### config.mk
export PLATFORM = asap7
export DESIGN_NAME = alu_pmu_ctrl
export DESIGN_NICKNAME = d
export VERILOG_FILES = /design/src/rtl/alu_pmu_pkg.sv /design/src/rtl/pmu_dly_cnt.sv /design/src/rtl/alu_pmu_ctrl.sv
export SDC_FILE = /design/constraint.sdc
export NUM_CORES = 1
export LEC_CHECK = 0
export BUFFER_PORTS_ARGS = -buffer_cell BUFx2_ASAP7_75t_R
export CORE_MARGIN = 1
export CORE_UTILIZATION = 50
export CORNER = BC
export CTS_BUF_LIST = BUFx8_ASAP7_75t_R
export DETAILED_ROUTE_END_ITERATION = 10
export PLACE_DENSITY = 0.76
export SKIP_CTS_REPAIR_TIMING = 1
export SYNTH_ARGS = -nofsm -noshare
export SYNTH_HDL_FRONTEND = slang
export SYNTH_HIERARCHICAL = 1
export SYNTH_MINIMUM_KEEP_SIZE = 0
export SYNTH_SLANG_ARGS = --single-unit
### constraint.sdc
# times in ps, capacitances in fF
create_clock -name clk -period 160 [get_ports clk]
set_input_delay 16 -clock clk [delete_from_list [all_inputs] [get_ports clk]]
set_output_delay 16 -clock clk [all_outputs]
set_load 5 [all_outputs]
### src/rtl/alu_pmu_pkg.sv
// Shared definitions for the ALU power-management sequencer: state encoding,
// default dwell times and the dwell-counter width helper.
package alu_pmu_pkg;

  typedef enum logic [2:0] {
    ST_ON        = 3'd0,
    ST_WAIT_IDLE = 3'd1,
    ST_SAVE      = 3'd2,
    ST_ISO       = 3'd3,
    ST_OFF       = 3'd4,
    ST_RAMP      = 3'd5,
    ST_RESTORE   = 3'd6
  } pmu_state_e;

  localparam int unsigned ISO_DLY_DEF  = 2;
  localparam int unsigned RAMP_DLY_DEF = 4;

  // Counter must hold the larger of the two dwell times.
  function automatic int unsigned dly_cnt_w(input int unsigned a, input int unsigned b);
    return $clog2(((a > b) ? a : b) + 1);
  endfunction

endpackage

### src/rtl/pmu_dly_cnt.sv
// Loadable saturating down-counter; done_o is high while the count is zero.
module pmu_dly_cnt #(
  parameter int unsigned W = 3
) (
  input  logic         clk,
  input  logic         rst_n,
  input  logic         load_i,
  input  logic [W-1:0] load_val_i,
  output logic         done_o
);

  localparam logic [W-1:0] ONE = W'(1);

  logic [W-1:0] cnt_q;
  logic [W-1:0] cnt_d;

  always_comb begin
    cnt_d = cnt_q;
    if (load_i) begin
      cnt_d = load_val_i;
    end else if (cnt_q != '0) begin
      cnt_d = cnt_q - ONE;
    end
  end

  always_ff @(posedge clk or negedge rst_n) begin
    if (!rst_n) begin
      cnt_q <= '0;
    end else begin
      cnt_q <= cnt_d;
    end
  end

  assign done_o = (cnt_q == '0);

endmodule

### src/rtl/alu_pmu_ctrl.sv
// ALU power-domain sequencer: orders save, isolation, power-off, ramp, restore
// and de-isolation. All outputs are registered copies decoded from the next state.
module alu_pmu_ctrl
  import alu_pmu_pkg::*;
#(
  parameter int unsigned ISO_DLY  = ISO_DLY_DEF,
  parameter int unsigned RAMP_DLY = RAMP_DLY_DEF
) (
  input  logic       clk,
  input  logic       rst_n,
  input  logic       sleep_req,
  input  logic       wake_req,
  input  logic       alu_busy,
  output logic       alu_pwr_en,
  output logic       iso_en,
  output logic       save,
  output logic       restore,
  output logic       sleep_ack,
  output logic       wake_ack,
  output logic [2:0] pmu_state
);

  localparam int unsigned CW = dly_cnt_w(ISO_DLY, RAMP_DLY);
  // Loaded with DLY-1 so the state is held for exactly DLY cycles.
  localparam logic [CW-1:0] ISO_LOAD  = CW'(ISO_DLY - 1);
  localparam logic [CW-1:0] RAMP_LOAD = CW'(RAMP_DLY - 1);

  pmu_state_e    state_q, state_d;
  logic          cnt_load;
  logic [CW-1:0] cnt_val;
  logic          cnt_done;

  logic pwr_q, iso_q, save_q, restore_q, sleep_ack_q, wake_ack_q;

  pmu_dly_cnt #(.W(CW)) u_dly_cnt (
    .clk        (clk),
    .rst_n      (rst_n),
    .load_i     (cnt_load),
    .load_val_i (cnt_val),
    .done_o     (cnt_done)
  );

  always_comb begin
    state_d  = state_q;
    cnt_load = 1'b0;
    cnt_val  = '0;
    case (state_q)
      ST_ON: begin
        if (sleep_req && !wake_req) begin
          state_d = alu_busy ? ST_WAIT_IDLE : ST_SAVE;
        end
      end
      ST_WAIT_IDLE: begin
        if (!sleep_req) begin
          state_d = ST_ON;
        end else if (!alu_busy) begin
          state_d = ST_SAVE;
        end
      end
      ST_SAVE: begin
        state_d  = ST_ISO;
        cnt_load = 1'b1;
        cnt_val  = ISO_LOAD;
      end
      ST_ISO: begin
        if (cnt_done) begin
          state_d = ST_OFF;
        end
      end
      ST_OFF: begin
        if (wake_req && !sleep_req) begin
          state_d  = ST_RAMP;
          cnt_load = 1'b1;
          cnt_val  = RAMP_LOAD;
        end
      end
      ST_RAMP: begin
        if (cnt_done) begin
          state_d = ST_RESTORE;
        end
      end
      ST_RESTORE: state_d = ST_ON;
      default:    state_d = ST_ON;
    endcase
  end

  always_ff @(posedge clk or negedge rst_n) begin
    if (!rst_n) begin
      state_q     <= ST_ON;
      pwr_q       <= 1'b1;
      iso_q       <= 1'b0;
      save_q      <= 1'b0;
      restore_q   <= 1'b0;
      sleep_ack_q <= 1'b0;
      wake_ack_q  <= 1'b0;
    end else begin
      state_q     <= state_d;
      pwr_q       <= (state_d != ST_OFF);
      iso_q       <= (state_d == ST_ISO) || (state_d == ST_OFF) ||
                     (state_d == ST_RAMP) || (state_d == ST_RESTORE);
      save_q      <= (state_d == ST_SAVE);
      restore_q   <= (state_d == ST_RESTORE);
      sleep_ack_q <= (state_d == ST_OFF) && (state_q != ST_OFF);
      wake_ack_q  <= (state_d == ST_ON) && (state_q == ST_RESTORE);
    end
  end

  assign alu_pwr_en = pwr_q;
  assign iso_en     = iso_q;
  assign save       = save_q;
  assign restore    = restore_q;
  assign sleep_ack  = sleep_ack_q;
  assign wake_ack   = wake_ack_q;
  assign pmu_state  = state_q;

  // Electrical safety properties of the power-control pins.
  a_iso_when_off: assert property (@(posedge clk) disable iff (!rst_n) !(!pwr_q && !iso_q));
  a_save_xor_rst: assert property (@(posedge clk) disable iff (!rst_n) !(save_q && restore_q));
  a_save_powered: assert property (@(posedge clk) disable iff (!rst_n) !(save_q && (!pwr_q || iso_q)));

endmodule

==> run_results.csv, run 1 <==
group,metric,value,unit
timing,fin_crit,163,ps
worst_setup_path,launch_instance_of_the_worst_register_to_register_path,"pmu_state[2]",
worst_setup_path,crit-reg2reg-capture,"u_dly_cnt/cnt_q[0]",
routing,number_of_iterations_in_the_first_detailed_routing_pass,1,
worst_setup_path,setup.worst_path.start,"pmu_state[2]",
layout,fillCellCount,93,
timing,setup_viol_count_final,3,
worst_setup_path,r2r_cells,6,
layout,finalCoreUtilization,73.4,%
clocking,clock_tree.root_cell,"BUFx8_ASAP7_75t_R",
floorplan,die_h,6.16,µm
routing,num_vias,606,
synth,mappedNetlistArea,8.65,µm²
global_route,first_pass_grt_wire_length,234,µm
worst_setup_path,crit_chain,"INVx5 -> AND5x2 -> AO21x2 -> INVx2 -> OA211x2 -> AO21x2",
worst_setup_path,crit_family,"compound AO/OA/AOI/OAI gates",
worst_setup_path,critical_path_buf_inv_count,2,
global_route,groute.usage.overall,5.18,%
floorplan,floorplan.initialDensity,52.0,%
timing,fin_tns_setup,-7.03,ps
placement,place_congestion,0.511,
worst_hold_path,min-delay-path-class,"in -> reg",
timing,worst_slack,-2.87,ps
worst_setup_path,crit_slowest_cell,"DFFASRHQNx1_ASAP7_75t_R",
floorplan,placement_rows,15,
pwr,power_density,51400,nW/µm²
worst_setup_path,cp_slowest_stage_delay,58,ps
routing,dr.first_iter.drc_count,0,
worst_setup_path,critPathLaunchType,"register",
routing,remaining_drc_errors,0,
synth,netlist-cell-type-count,23,
timing,hold_violations,0,
layout,layout.cells.most_common_list,"17 x BUFx2_ASAP7_75t_R, 12 x DFFASRHQNx1_ASAP7_75t_R, 12 x TIEHIx1_ASAP7_75t_R",
pwr,leakage_power_figure,6.02,nW
placement,post-dp-hpwl,109,µm
worst_setup_path,critPathMaxFanout,5,
timing,rsz0062_at_grt,"true",
layout,most_common_cell_after_layout_fill_and_taps_aside,"BUFx2_ASAP7_75t_R",
clocking,htreeDepth,1,
worst_setup_path,worst_path_most_repeated_cell,"AO21x2_ASAP7_75t_R",
synth,yosysWarnings,33,
timing,max_slew.worst_pin.slew,46.4,ps
floorplan,top_level_port_count,14,
timing,maxClockFrequency,6.14,GHz
synth,synth.avg_cell_area,0.144,µm²
synth,ys_ff_latch,12,
timing,finalMaxSlewViolations,0,
worst_setup_path,regToRegSetupSlack,-3,ps
outcome,violations_in_the_final_reports,"setup timing",
floorplan,floorplan.core_area,16.6,µm²
clocking,clk_path_buf_depth,2,
floorplan,dieArea,37.9,µm²
worst_setup_path,category_of_the_critical_setup_timing_path,"reg -> reg",
placement,detailedPlace.worstSlack,-1.14,ps
synth,synth-seq-area-share,52.6,%
placement,postPlaceCellArea,11.3,µm²
outcome,status,"finished with violations",
pwr,worst_ir_drop_vdd,15300,µV
synth,synth_top_area_share,52.6,%
timing,hold_slack,0.742,ps
placement,io_buffers,13,
clocking,clock_latency_late_sink,32,ps
routing,drt-wirelength-per-cell,1.14,µm
clocking,tritoncts,"built",
worst_setup_path,crit_arrival,191,ps
timing,final.setup_skew,0.970,ps
layout,drive_above_1_share,46.9,%
global_route,global_route.overflow_total,0,
synth,synth_cells,60,
routing,routed_wirelength,144,µm
clocking,cts-buffers-inserted,3,
floorplan,die_width,6.16,µm
layout,area.growth.synth_to_final,41.1,%
routing,detail_route.vias_per_cell,4.81,
global_route,grt_start_max_net_pins,13,
clocking,cts.sink_count,12,
worst_setup_path,crit_end,"u_dly_cnt/cnt_q[0]",
synth,netlist.top_cell.by_area,"DFFASRHQNx1_ASAP7_75t_R",
routing,postRouteAntennaNets,0,
worst_setup_path,worst_path_required_time,188,ps
worst_setup_path,path_depth,6,
global_route,via_count_of_the_first_global_routing_pass,591,
flow_run,max_cap_violation_count,0,
layout,stdcell_area,12.2,µm²
timing,fin_crit_share,102,%
worst_setup_path,crit_path_end_kind,"register",
synth,netlist_top_cells_area,"DFFASRHQNx1_ASAP7_75t_R 53%, INVx1_ASAP7_75t_R 5.6%, AO21x2_ASAP7_75t_R 4.7%, NAND2x1_ASAP7_75t_R 4.0%, AND5x2_ASAP7_75t_R 3.4%",
timing,timing.slew.headroom,85.5,%
layout,antenna_cells,0,
layout,finish.net_count,103,
clocking,path_clk_slew,8,ps
[area by class of cell]
class | instances | area (µm²) | share of cell area, %
repair buffers | 24 | 1.85 | 15.2
flip-flops and latches | 12 | 4.55 | 37.3
tie cells | 13 | 0.569 | 4.66
inverters | 16 | 0.860 | 7.05
multi-input cells | 28 | 2.97 | 24.4
clock buffers | 3 | 0.525 | 4.30
well taps | 30 | 0.875 | 7.17
[logic make-up (layout without fill, tap and decap cells)]
group | after synthesis | count (layout) | synth area share (%)
flops | 12 | 12 | 52.6
buf+inv | 17 | 43 | 11.6
simple gates | 16 | 16 | 19.1
xor+xnor | 1 | 1 | 1.85
compound gates | 11 | 11 | 13.3
other cells | 3 | 13 | 1.52
[power breakdown]
| group | leakage [nW] | switching, mW | internal (mW) |
|---|---|---|---|
| registers | 1.31 | 0.0319 | 0.148 |
| logic | 4.25 | 0.161 | 0.164 |
| clock network | 0.457 | 0.0365 | 0.0847 |
[per-layer routing]
metal	wire, µm	global-route usage, %
M7	0	0
M4	15	2.48
M3	70	10.8
M2	51	9.49
M5	7	2.67
M6	0	0
[synthesized netlist by cell type]
cell,count
INVx2_ASAP7_75t_R,2
AND4x1_ASAP7_75t_R,1
INVx1_ASAP7_75t_R,11
TIELOx1_ASAP7_75t_R,1
INVx4_ASAP7_75t_R,1
AO21x1_ASAP7_75t_R,3
XOR2x2_ASAP7_75t_R,1
AND5x1_ASAP7_75t_R,1
AO21x2_ASAP7_75t_R,4
OA21x2_ASAP7_75t_R,1
TIEHIx1_ASAP7_75t_R,2
NOR2x1_ASAP7_75t_R,1
OA211x2_ASAP7_75t_R,2
NAND2x1_ASAP7_75t_R,4
AND3x1_ASAP7_75t_R,3
OA22x2_ASAP7_75t_R,1
AND5x2_ASAP7_75t_R,1
INVx5_ASAP7_75t_R,1
INVx3_ASAP7_75t_R,1
BUFx6f_ASAP7_75t_R,1
AND2x2_ASAP7_75t_R,2
DFFASRHQNx1_ASAP7_75t_R,12
OR3x1_ASAP7_75t_R,3
[sequential cells by signal, indices dropped and copies added (netlist names)]
signal	flops
save	1
iso_en	1
wake_ack	1
pmu_state	3
alu_pwr_en	1
u_dly_cnt/cnt_q	3
sleep_ack	1
restore	1
[worst min-delay path by stage]
stage,slack [ps],end,depth (start not counted),start
6_report,0.7,save,2,sleep_req
5_1_grt,1,save,2,sleep_req
4_1_cts,-13,u_dly_cnt/cnt_q[2],1,rst_n
3_5_place_dp,21,sleep_ack,1,rst_n
3_3_place_gp,21,sleep_ack,1,rst_n
2_1_floorplan,-10,alu_pwr_en,0,rst_n
[stage by stage]
stage,instances,power [mW]
floorplan,70,0.424
global placement,118,0.495
detailed placement,118,0.497
CTS,121,0.620
global route,126,0.647
finish,126,0.627
[worst register-to-register path: cells and delay by family, from the launching register on]
family	cells	stage delay (ps)
DFF	1	58
buffers and inverters	2	17
AOI/OAI and AO/OA	3	60
and+or+nand+nor	1	25
No activity file was read; power rests on OpenSTA's default activity.
==> run 2: changes to the inputs <==
- GPL_TIMING_DRIVEN: not set -> 0
- PLACE_DENSITY: 0.76 -> 0.73
- REMOVE_ABC_BUFFERS: not set -> 1
- clock period: 160 -> 161 ps (I/O delays scaled with it)
==> run 2 against run 1 <==
Compared with the run above: sequential share of layout area fell by 1.0 points; critical path type unchanged; the run still ends with setup timing unresolved; via count up 2.3%; sequential power fell by 5%; die area stayed put.
==> run_results.csv, run 2 (synthesized netlist as in run 1, its figures left out) <==
group,metric,value,unit
layout,antenna_cells,0,
worst_setup_path,cp_slowest_stage_delay,41,ps
pwr,power.share.combinational,55.1,%
clocking,cts-buffers-inserted,3,
global_route,groute.usage.overall,4.87,%
floorplan,top_level_port_count,14,
clocking,path_clk_slew,8,ps
timing,setup_viol_count_final,3,
pwr,leakage_power_figure,6.49,nW
routing,number_of_iterations_in_the_first_detailed_routing_pass,2,
placement,detailedPlace.worstSlack,-23.8,ps
clocking,clock_latency_late_sink,32,ps
clocking,clock_tree.root_cell,"BUFx8_ASAP7_75t_R",
layout,finalCoreUtilization,75.5,%
global_route,grt_start_max_net_pins,13,
pwr,part_of_the_total_power_dissipated_in_the_clock_network,18.5,%
worst_setup_path,crit_chain,"BUFx6f -> INVx5 -> AND5x2 -> AO21x2 -> INVx2 -> OA211x2 -> AO21x2",
pwr,seq_power_share,26.4,%
placement,place_congestion,0.493,
global_route,first_pass_grt_wire_length,221,µm
layout,drive_above_1_share,48.0,%
outcome,status,"finished with violations",
layout,fin_cells,128,
placement,io_buffers,13,
routing,drt-wirelength-per-cell,1.10,µm
timing,fin_crit_share,100,%
clocking,tritoncts,"built",
worst_setup_path,launch_instance_of_the_worst_register_to_register_path,"pmu_state[2]",
timing,maxClockFrequency,6.19,GHz
worst_setup_path,critical_path_buf_inv_count,3,
layout,final-seq-area,4.55,µm²
timing,fin_tns_setup,-1.74,ps
clocking,clk_path_buf_depth,2,
worst_setup_path,worst_path_most_repeated_cell,"AO21x2_ASAP7_75t_R",
routing,num_vias,620,
layout,area.growth.synth_to_final,45.2,%
worst_setup_path,crit_end,"u_dly_cnt/cnt_q[0]",
routing,remaining_drc_errors,0,
timing,fin_crit,162,ps
layout,most_common_cell_after_layout_fill_and_taps_aside,"BUFx2_ASAP7_75t_R",
pwr,worst_ir_drop_vdd,14600,µV
pwr,net-switching-power,0.229,mW
routing,detail_route.vias_per_cell,4.84,
clocking,cts.sink_count,12,
placement,post-dp-hpwl,104,µm
timing,finalMaxSlewViolations,0,
layout,finish.net_count,105,
timing,final.setup_skew,0.873,ps
floorplan,placement_rows,15,
floorplan,dieArea,37.9,µm²
timing,rsz0062_at_grt,"true",
timing,max_slew.worst_pin.slew,34.2,ps
flow_run,max_cap_violation_count,0,
layout,layout.cells.most_common_list,"17 x BUFx2_ASAP7_75t_R, 12 x DFFASRHQNx1_ASAP7_75t_R, 12 x TIEHIx1_ASAP7_75t_R",
timing,timing.slew.headroom,89.3,%
worst_setup_path,worst_path_required_time,189,ps
pwr,power_density,51600,nW/µm²
worst_setup_path,crit_slowest_cell,"DFFASRHQNx1_ASAP7_75t_R",
floorplan,floorplan.core_area,16.6,µm²
outcome,violations_in_the_final_reports,"setup timing",
timing,hold_violations,0,
worst_setup_path,regToRegSetupSlack,-0.6,ps
worst_setup_path,category_of_the_critical_setup_timing_path,"reg -> reg",
global_route,via_count_of_the_first_global_routing_pass,560,
floorplan,die_width,6.16,µm
timing,hold_slack,0.732,ps
floorplan,die_h,6.16,µm
timing,worst_slack,-0.611,ps
worst_setup_path,crit_arrival,190,ps
placement,dp.cells,112,
worst_setup_path,crit_family,"compound AO/OA/AOI/OAI gates",
routing,postRouteAntennaNets,0,
routing,routed_wirelength,141,µm
worst_hold_path,min-delay-path-class,"in -> reg",
worst_setup_path,critPathMaxFanout,6,
pwr,internal_power,0.418,mW
worst_setup_path,crit-reg2reg-capture,"u_dly_cnt/cnt_q[0]",
layout,fillCellCount,99,
worst_setup_path,crit_path_end_kind,"register",
floorplan,floorplan.initialDensity,52.0,%
worst_setup_path,setup.worst_path.start,"pmu_state[2]",
worst_setup_path,r2r_cells,7,
pwr,netSwitchingFraction,35.4,%
clocking,htreeDepth,1,
global_route,global_route.overflow_total,0,
worst_setup_path,critPathLaunchType,"register",
worst_setup_path,path_depth,7,
routing,dr.first_iter.drc_count,3,
layout,multi_input_comb_area,2.97,µm²
## run 2: how the worst min path moves through the flow
stage	startpoint	endpoint	slack, ps	cells after the start
2_1_floorplan	rst_n	alu_pwr_en	-10	0
3_3_place_gp	rst_n	sleep_ack	21	1
3_5_place_dp	rst_n	sleep_ack	21	1
4_1_cts	rst_n	restore	-13	1
5_1_grt	sleep_req	save	0.8	2
6_report	sleep_req	save	0.7	2
## run 2: power groups by stage
stage                     sequential, mW  clock [mW]  combinational [mW]
after floorplan                    0.189           0               0.218
after global placement             0.193           0               0.259
after detailed placement           0.195           0               0.260
after CTS                          0.193       0.120               0.262
after global routing               0.174       0.124               0.370
final                              0.171       0.120               0.357
## run 2: per-layer routing
layer	global-route usage, %	wire [µm]
M7	0	0
M6	0	0
M5	2.91	6
M4	2.84	15
M3	9.10	69
M2	9.42	48
## run 2: metrics by stage
stage	power (mW)	cell area (µm²)
finish	0.648	12.6
global route	0.668	12.6
floorplan	0.407	8.94
CTS	0.575	11.3
global placement	0.452	10.8
detailed placement	0.455	10.8
## run 2: area by class of cell
| type | instances | share of cell area [%] |
|---|---|---|
| tie cells | 13 | 4.53 |
| repair buffers | 26 | 17.5 |
| inverters | 16 | 6.85 |
| clock buffers | 3 | 4.18 |
| multi-input cells | 28 | 23.7 |
| well taps | 30 | 6.97 |
| flip-flops and latches | 12 | 36.2 |
==> run 3: changes to the inputs <==
- PLACE_DENSITY: 0.73 -> 0.76
- clock period: 161 -> 140 ps (I/O delays scaled with it)
==> run 3 against run 2 <==
Compared with the run above: the run still ends with setup timing unresolved; critical path type unchanged; utilization is 7.5 points higher; sequential power is 18% higher; hold slack better by 4.2 ps; die area stayed put; clock power is 46% higher; non-clock buffer count is 8 higher; wire length is 31% higher; via count is 11% higher.
==> run_results.csv, run 3 (synthesized netlist as in run 1, its figures left out) <==
group,metric,value,unit
timing,maxClockFrequency,5.90,GHz
placement,detailedPlace.worstSlack,-43.5,ps
clocking,cts.sink_count,12,
pwr,power.share.combinational,56.1,%
global_route,grtUsagem2,9.28,%
global_route,groute.usage.overall,4.72,%
timing,rsz0062_at_grt,"true",
placement,post-dp-hpwl,104,µm
layout,fin_cells,137,
routing,detailroute.wirelength.m3,89,µm
layout,final-seq-area,4.55,µm²
routing,wirelength_m2,65,µm
worst_setup_path,critPathLaunchType,"register",
global_route,global_route.overflow_total,0,
routing,num_vias,687,
routing,drt-wirelength-per-cell,1.35,µm
floorplan,placement_rows,15,
clocking,cts-buffers-inserted,3,
layout,layout.cells.most_common_list,"16 x BUFx2_ASAP7_75t_R, 14 x BUFx3_ASAP7_75t_R, 12 x DFFASRHQNx1_ASAP7_75t_R, 12 x TIEHIx1_ASAP7_75t_R, 11 x INVx1_ASAP7_75t_R",
pwr,worst_ir_drop_vdd,15000,µV
timing,setup_viol_count_final,10,
floorplan,floorplan.initialDensity,52.0,%
routing,route.m4.wl,20,µm
routing,detail_route.vias_per_cell,5.01,
pwr,seq_power_share,23.5,%
placement,place_congestion,0.494,
worst_setup_path,worst_path_required_time,159,ps
timing,fin_crit_share,121,%
pwr,netSwitchingFraction,34.8,%
worst_setup_path,category_of_the_critical_setup_timing_path,"reg -> reg",
clocking,htreeDepth,1,
timing,timing.slew.headroom,85.9,%
worst_setup_path,critPathMaxFanout,4,
clocking,path_clk_slew,9,ps
placement,io_buffers,13,
floorplan,floorplan.core_area,16.6,µm²
clocking,clock_tree.root_cell,"BUFx8_ASAP7_75t_R",
worst_setup_path,crit_arrival,189,ps
timing,final.setup_skew,1.03,ps
global_route,globalRoute.busiestLayer,"M2",
placement,dp.cells,112,
routing,routed_wirelength,185,µm
layout,multi_input_comb_area,3.27,µm²
layout,most_common_cell_after_layout_fill_and_taps_aside,"BUFx2_ASAP7_75t_R",
routing,postRouteAntennaNets,0,
timing,worst_slack,-29.6,ps
outcome,violations_in_the_final_reports,"setup timing",
pwr,internal_power,0.561,mW
routing,number_of_iterations_in_the_first_detailed_routing_pass,2,
timing,hold_slack,4.91,ps
timing,fin_crit,170,ps
clocking,tritoncts,"built",
floorplan,top_level_port_count,14,
clocking,clock_latency_late_sink,33,ps
clocking,clk_path_buf_depth,2,
floorplan,dieArea,37.9,µm²
pwr,net-switching-power,0.299,mW
timing,hold_violations,0,
routing,remaining_drc_errors,0,
worst_hold_path,min-delay-path-class,"in -> reg",
routing,dr.first_iter.drc_count,11,
floorplan,die_width,6.16,µm
timing,max_slew.worst_pin.slew,45.1,ps
layout,finalCoreUtilization,83.0,%
timing,fin_tns_setup,-137,ps
pwr,leakage_power_figure,7.62,nW
pwr,part_of_the_total_power_dissipated_in_the_clock_network,20.4,%
layout,finish.net_count,113,
floorplan,die_h,6.16,µm
flow_run,max_cap_violation_count,0,
global_route,first_pass_grt_wire_length,205,µm
global_route,grt_start_max_net_pins,13,
global_route,via_count_of_the_first_global_routing_pass,507,
layout,fillCellCount,75,
timing,finalMaxSlewViolations,0,
outcome,status,"finished with violations",
worst_setup_path,regToRegSetupSlack,-30,ps
pwr,power_density,62400,nW/µm²
layout,antenna_cells,0,
layout,area.growth.synth_to_final,59.5,%
worst_setup_path,crit_path_end_kind,"register",
layout,drive_above_1_share,54.2,%
global_route,grt_util_m4,3.19,%
global_route,globalRoutem3Util,8.30,%
run 3: cell types whose count changed in the layout (fill, tap and decap cells not counted), sizes merged:
cell | before | now
BUF | 29 | 38
run 3: metrics by stage:
| stage | power, mW | instance area [µm²] |
|---|---|---|
| 6_report | 0.860 | 13.8 |
| 5_1_grt | 0.880 | 13.8 |
| 3_5_place_dp | 0.524 | 10.8 |
| 4_1_cts | 0.698 | 11.5 |
| 2_1_floorplan | 0.468 | 8.94 |
| 3_3_place_gp | 0.520 | 10.8 |
run 3: layout make-up:
cell class                      count  share of cell area, %
Inverter                           16                   6.24
Sequential cell                    12                   33.0
Timing Repair Buffer               34                   21.6
Tap cell                           30                   6.34
Tie cell                           13                   4.12
Clock buffer                        4                   5.07
Multi-Input combinational cell     28                   23.7
run 3: power by group through the flow:
stage          combinational (mW)  sequential [mW]  clock (mW)
3_5_place_dp                0.300            0.224           0
3_3_place_gp                0.298            0.222           0
5_1_grt                     0.496            0.203       0.181
6_report                    0.483            0.202       0.175
4_1_cts                     0.302            0.222       0.174
2_1_floorplan               0.251            0.217           0
run 3: critical path, stage by stage, from the launching register on:
cell and delay, ps:
DFFASRHQNx1_ASAP7_75t_R 58, BUFx3_ASAP7_75t_R 23, AND2x4_ASAP7_75t_R 15, AO21x2_ASAP7_75t_R 20, INVx2_ASAP7_75t_R 8, OA211x2_ASAP7_75t_R 20, AO21x2_ASAP7_75t_R 12
run 3: metal layers:
layer | vias up | part of all wire (%)
M1 | 268 | -
M2 | 369 | 35
M3 | 38 | 48
M4 | 12 | 11
M5 | 0 | 5.4
M6 | 0 | 0
M7 | - | 0
run 3: path summary, 6_finish.rpt:
kind,startpoint,endpoint,depth (start not counted)
max,pmu_state[2],u_dly_cnt/cnt_q[0],6
min in group asynchronous,rst_n,alu_pwr_en,4
min reg2reg,u_dly_cnt/cnt_q[1],u_dly_cnt/cnt_q[1],2
min,alu_busy,save,3
max in group asynchronous,rst_n,u_dly_cnt/cnt_q[1],5
max reg2reg,pmu_state[2],u_dly_cnt/cnt_q[0],6
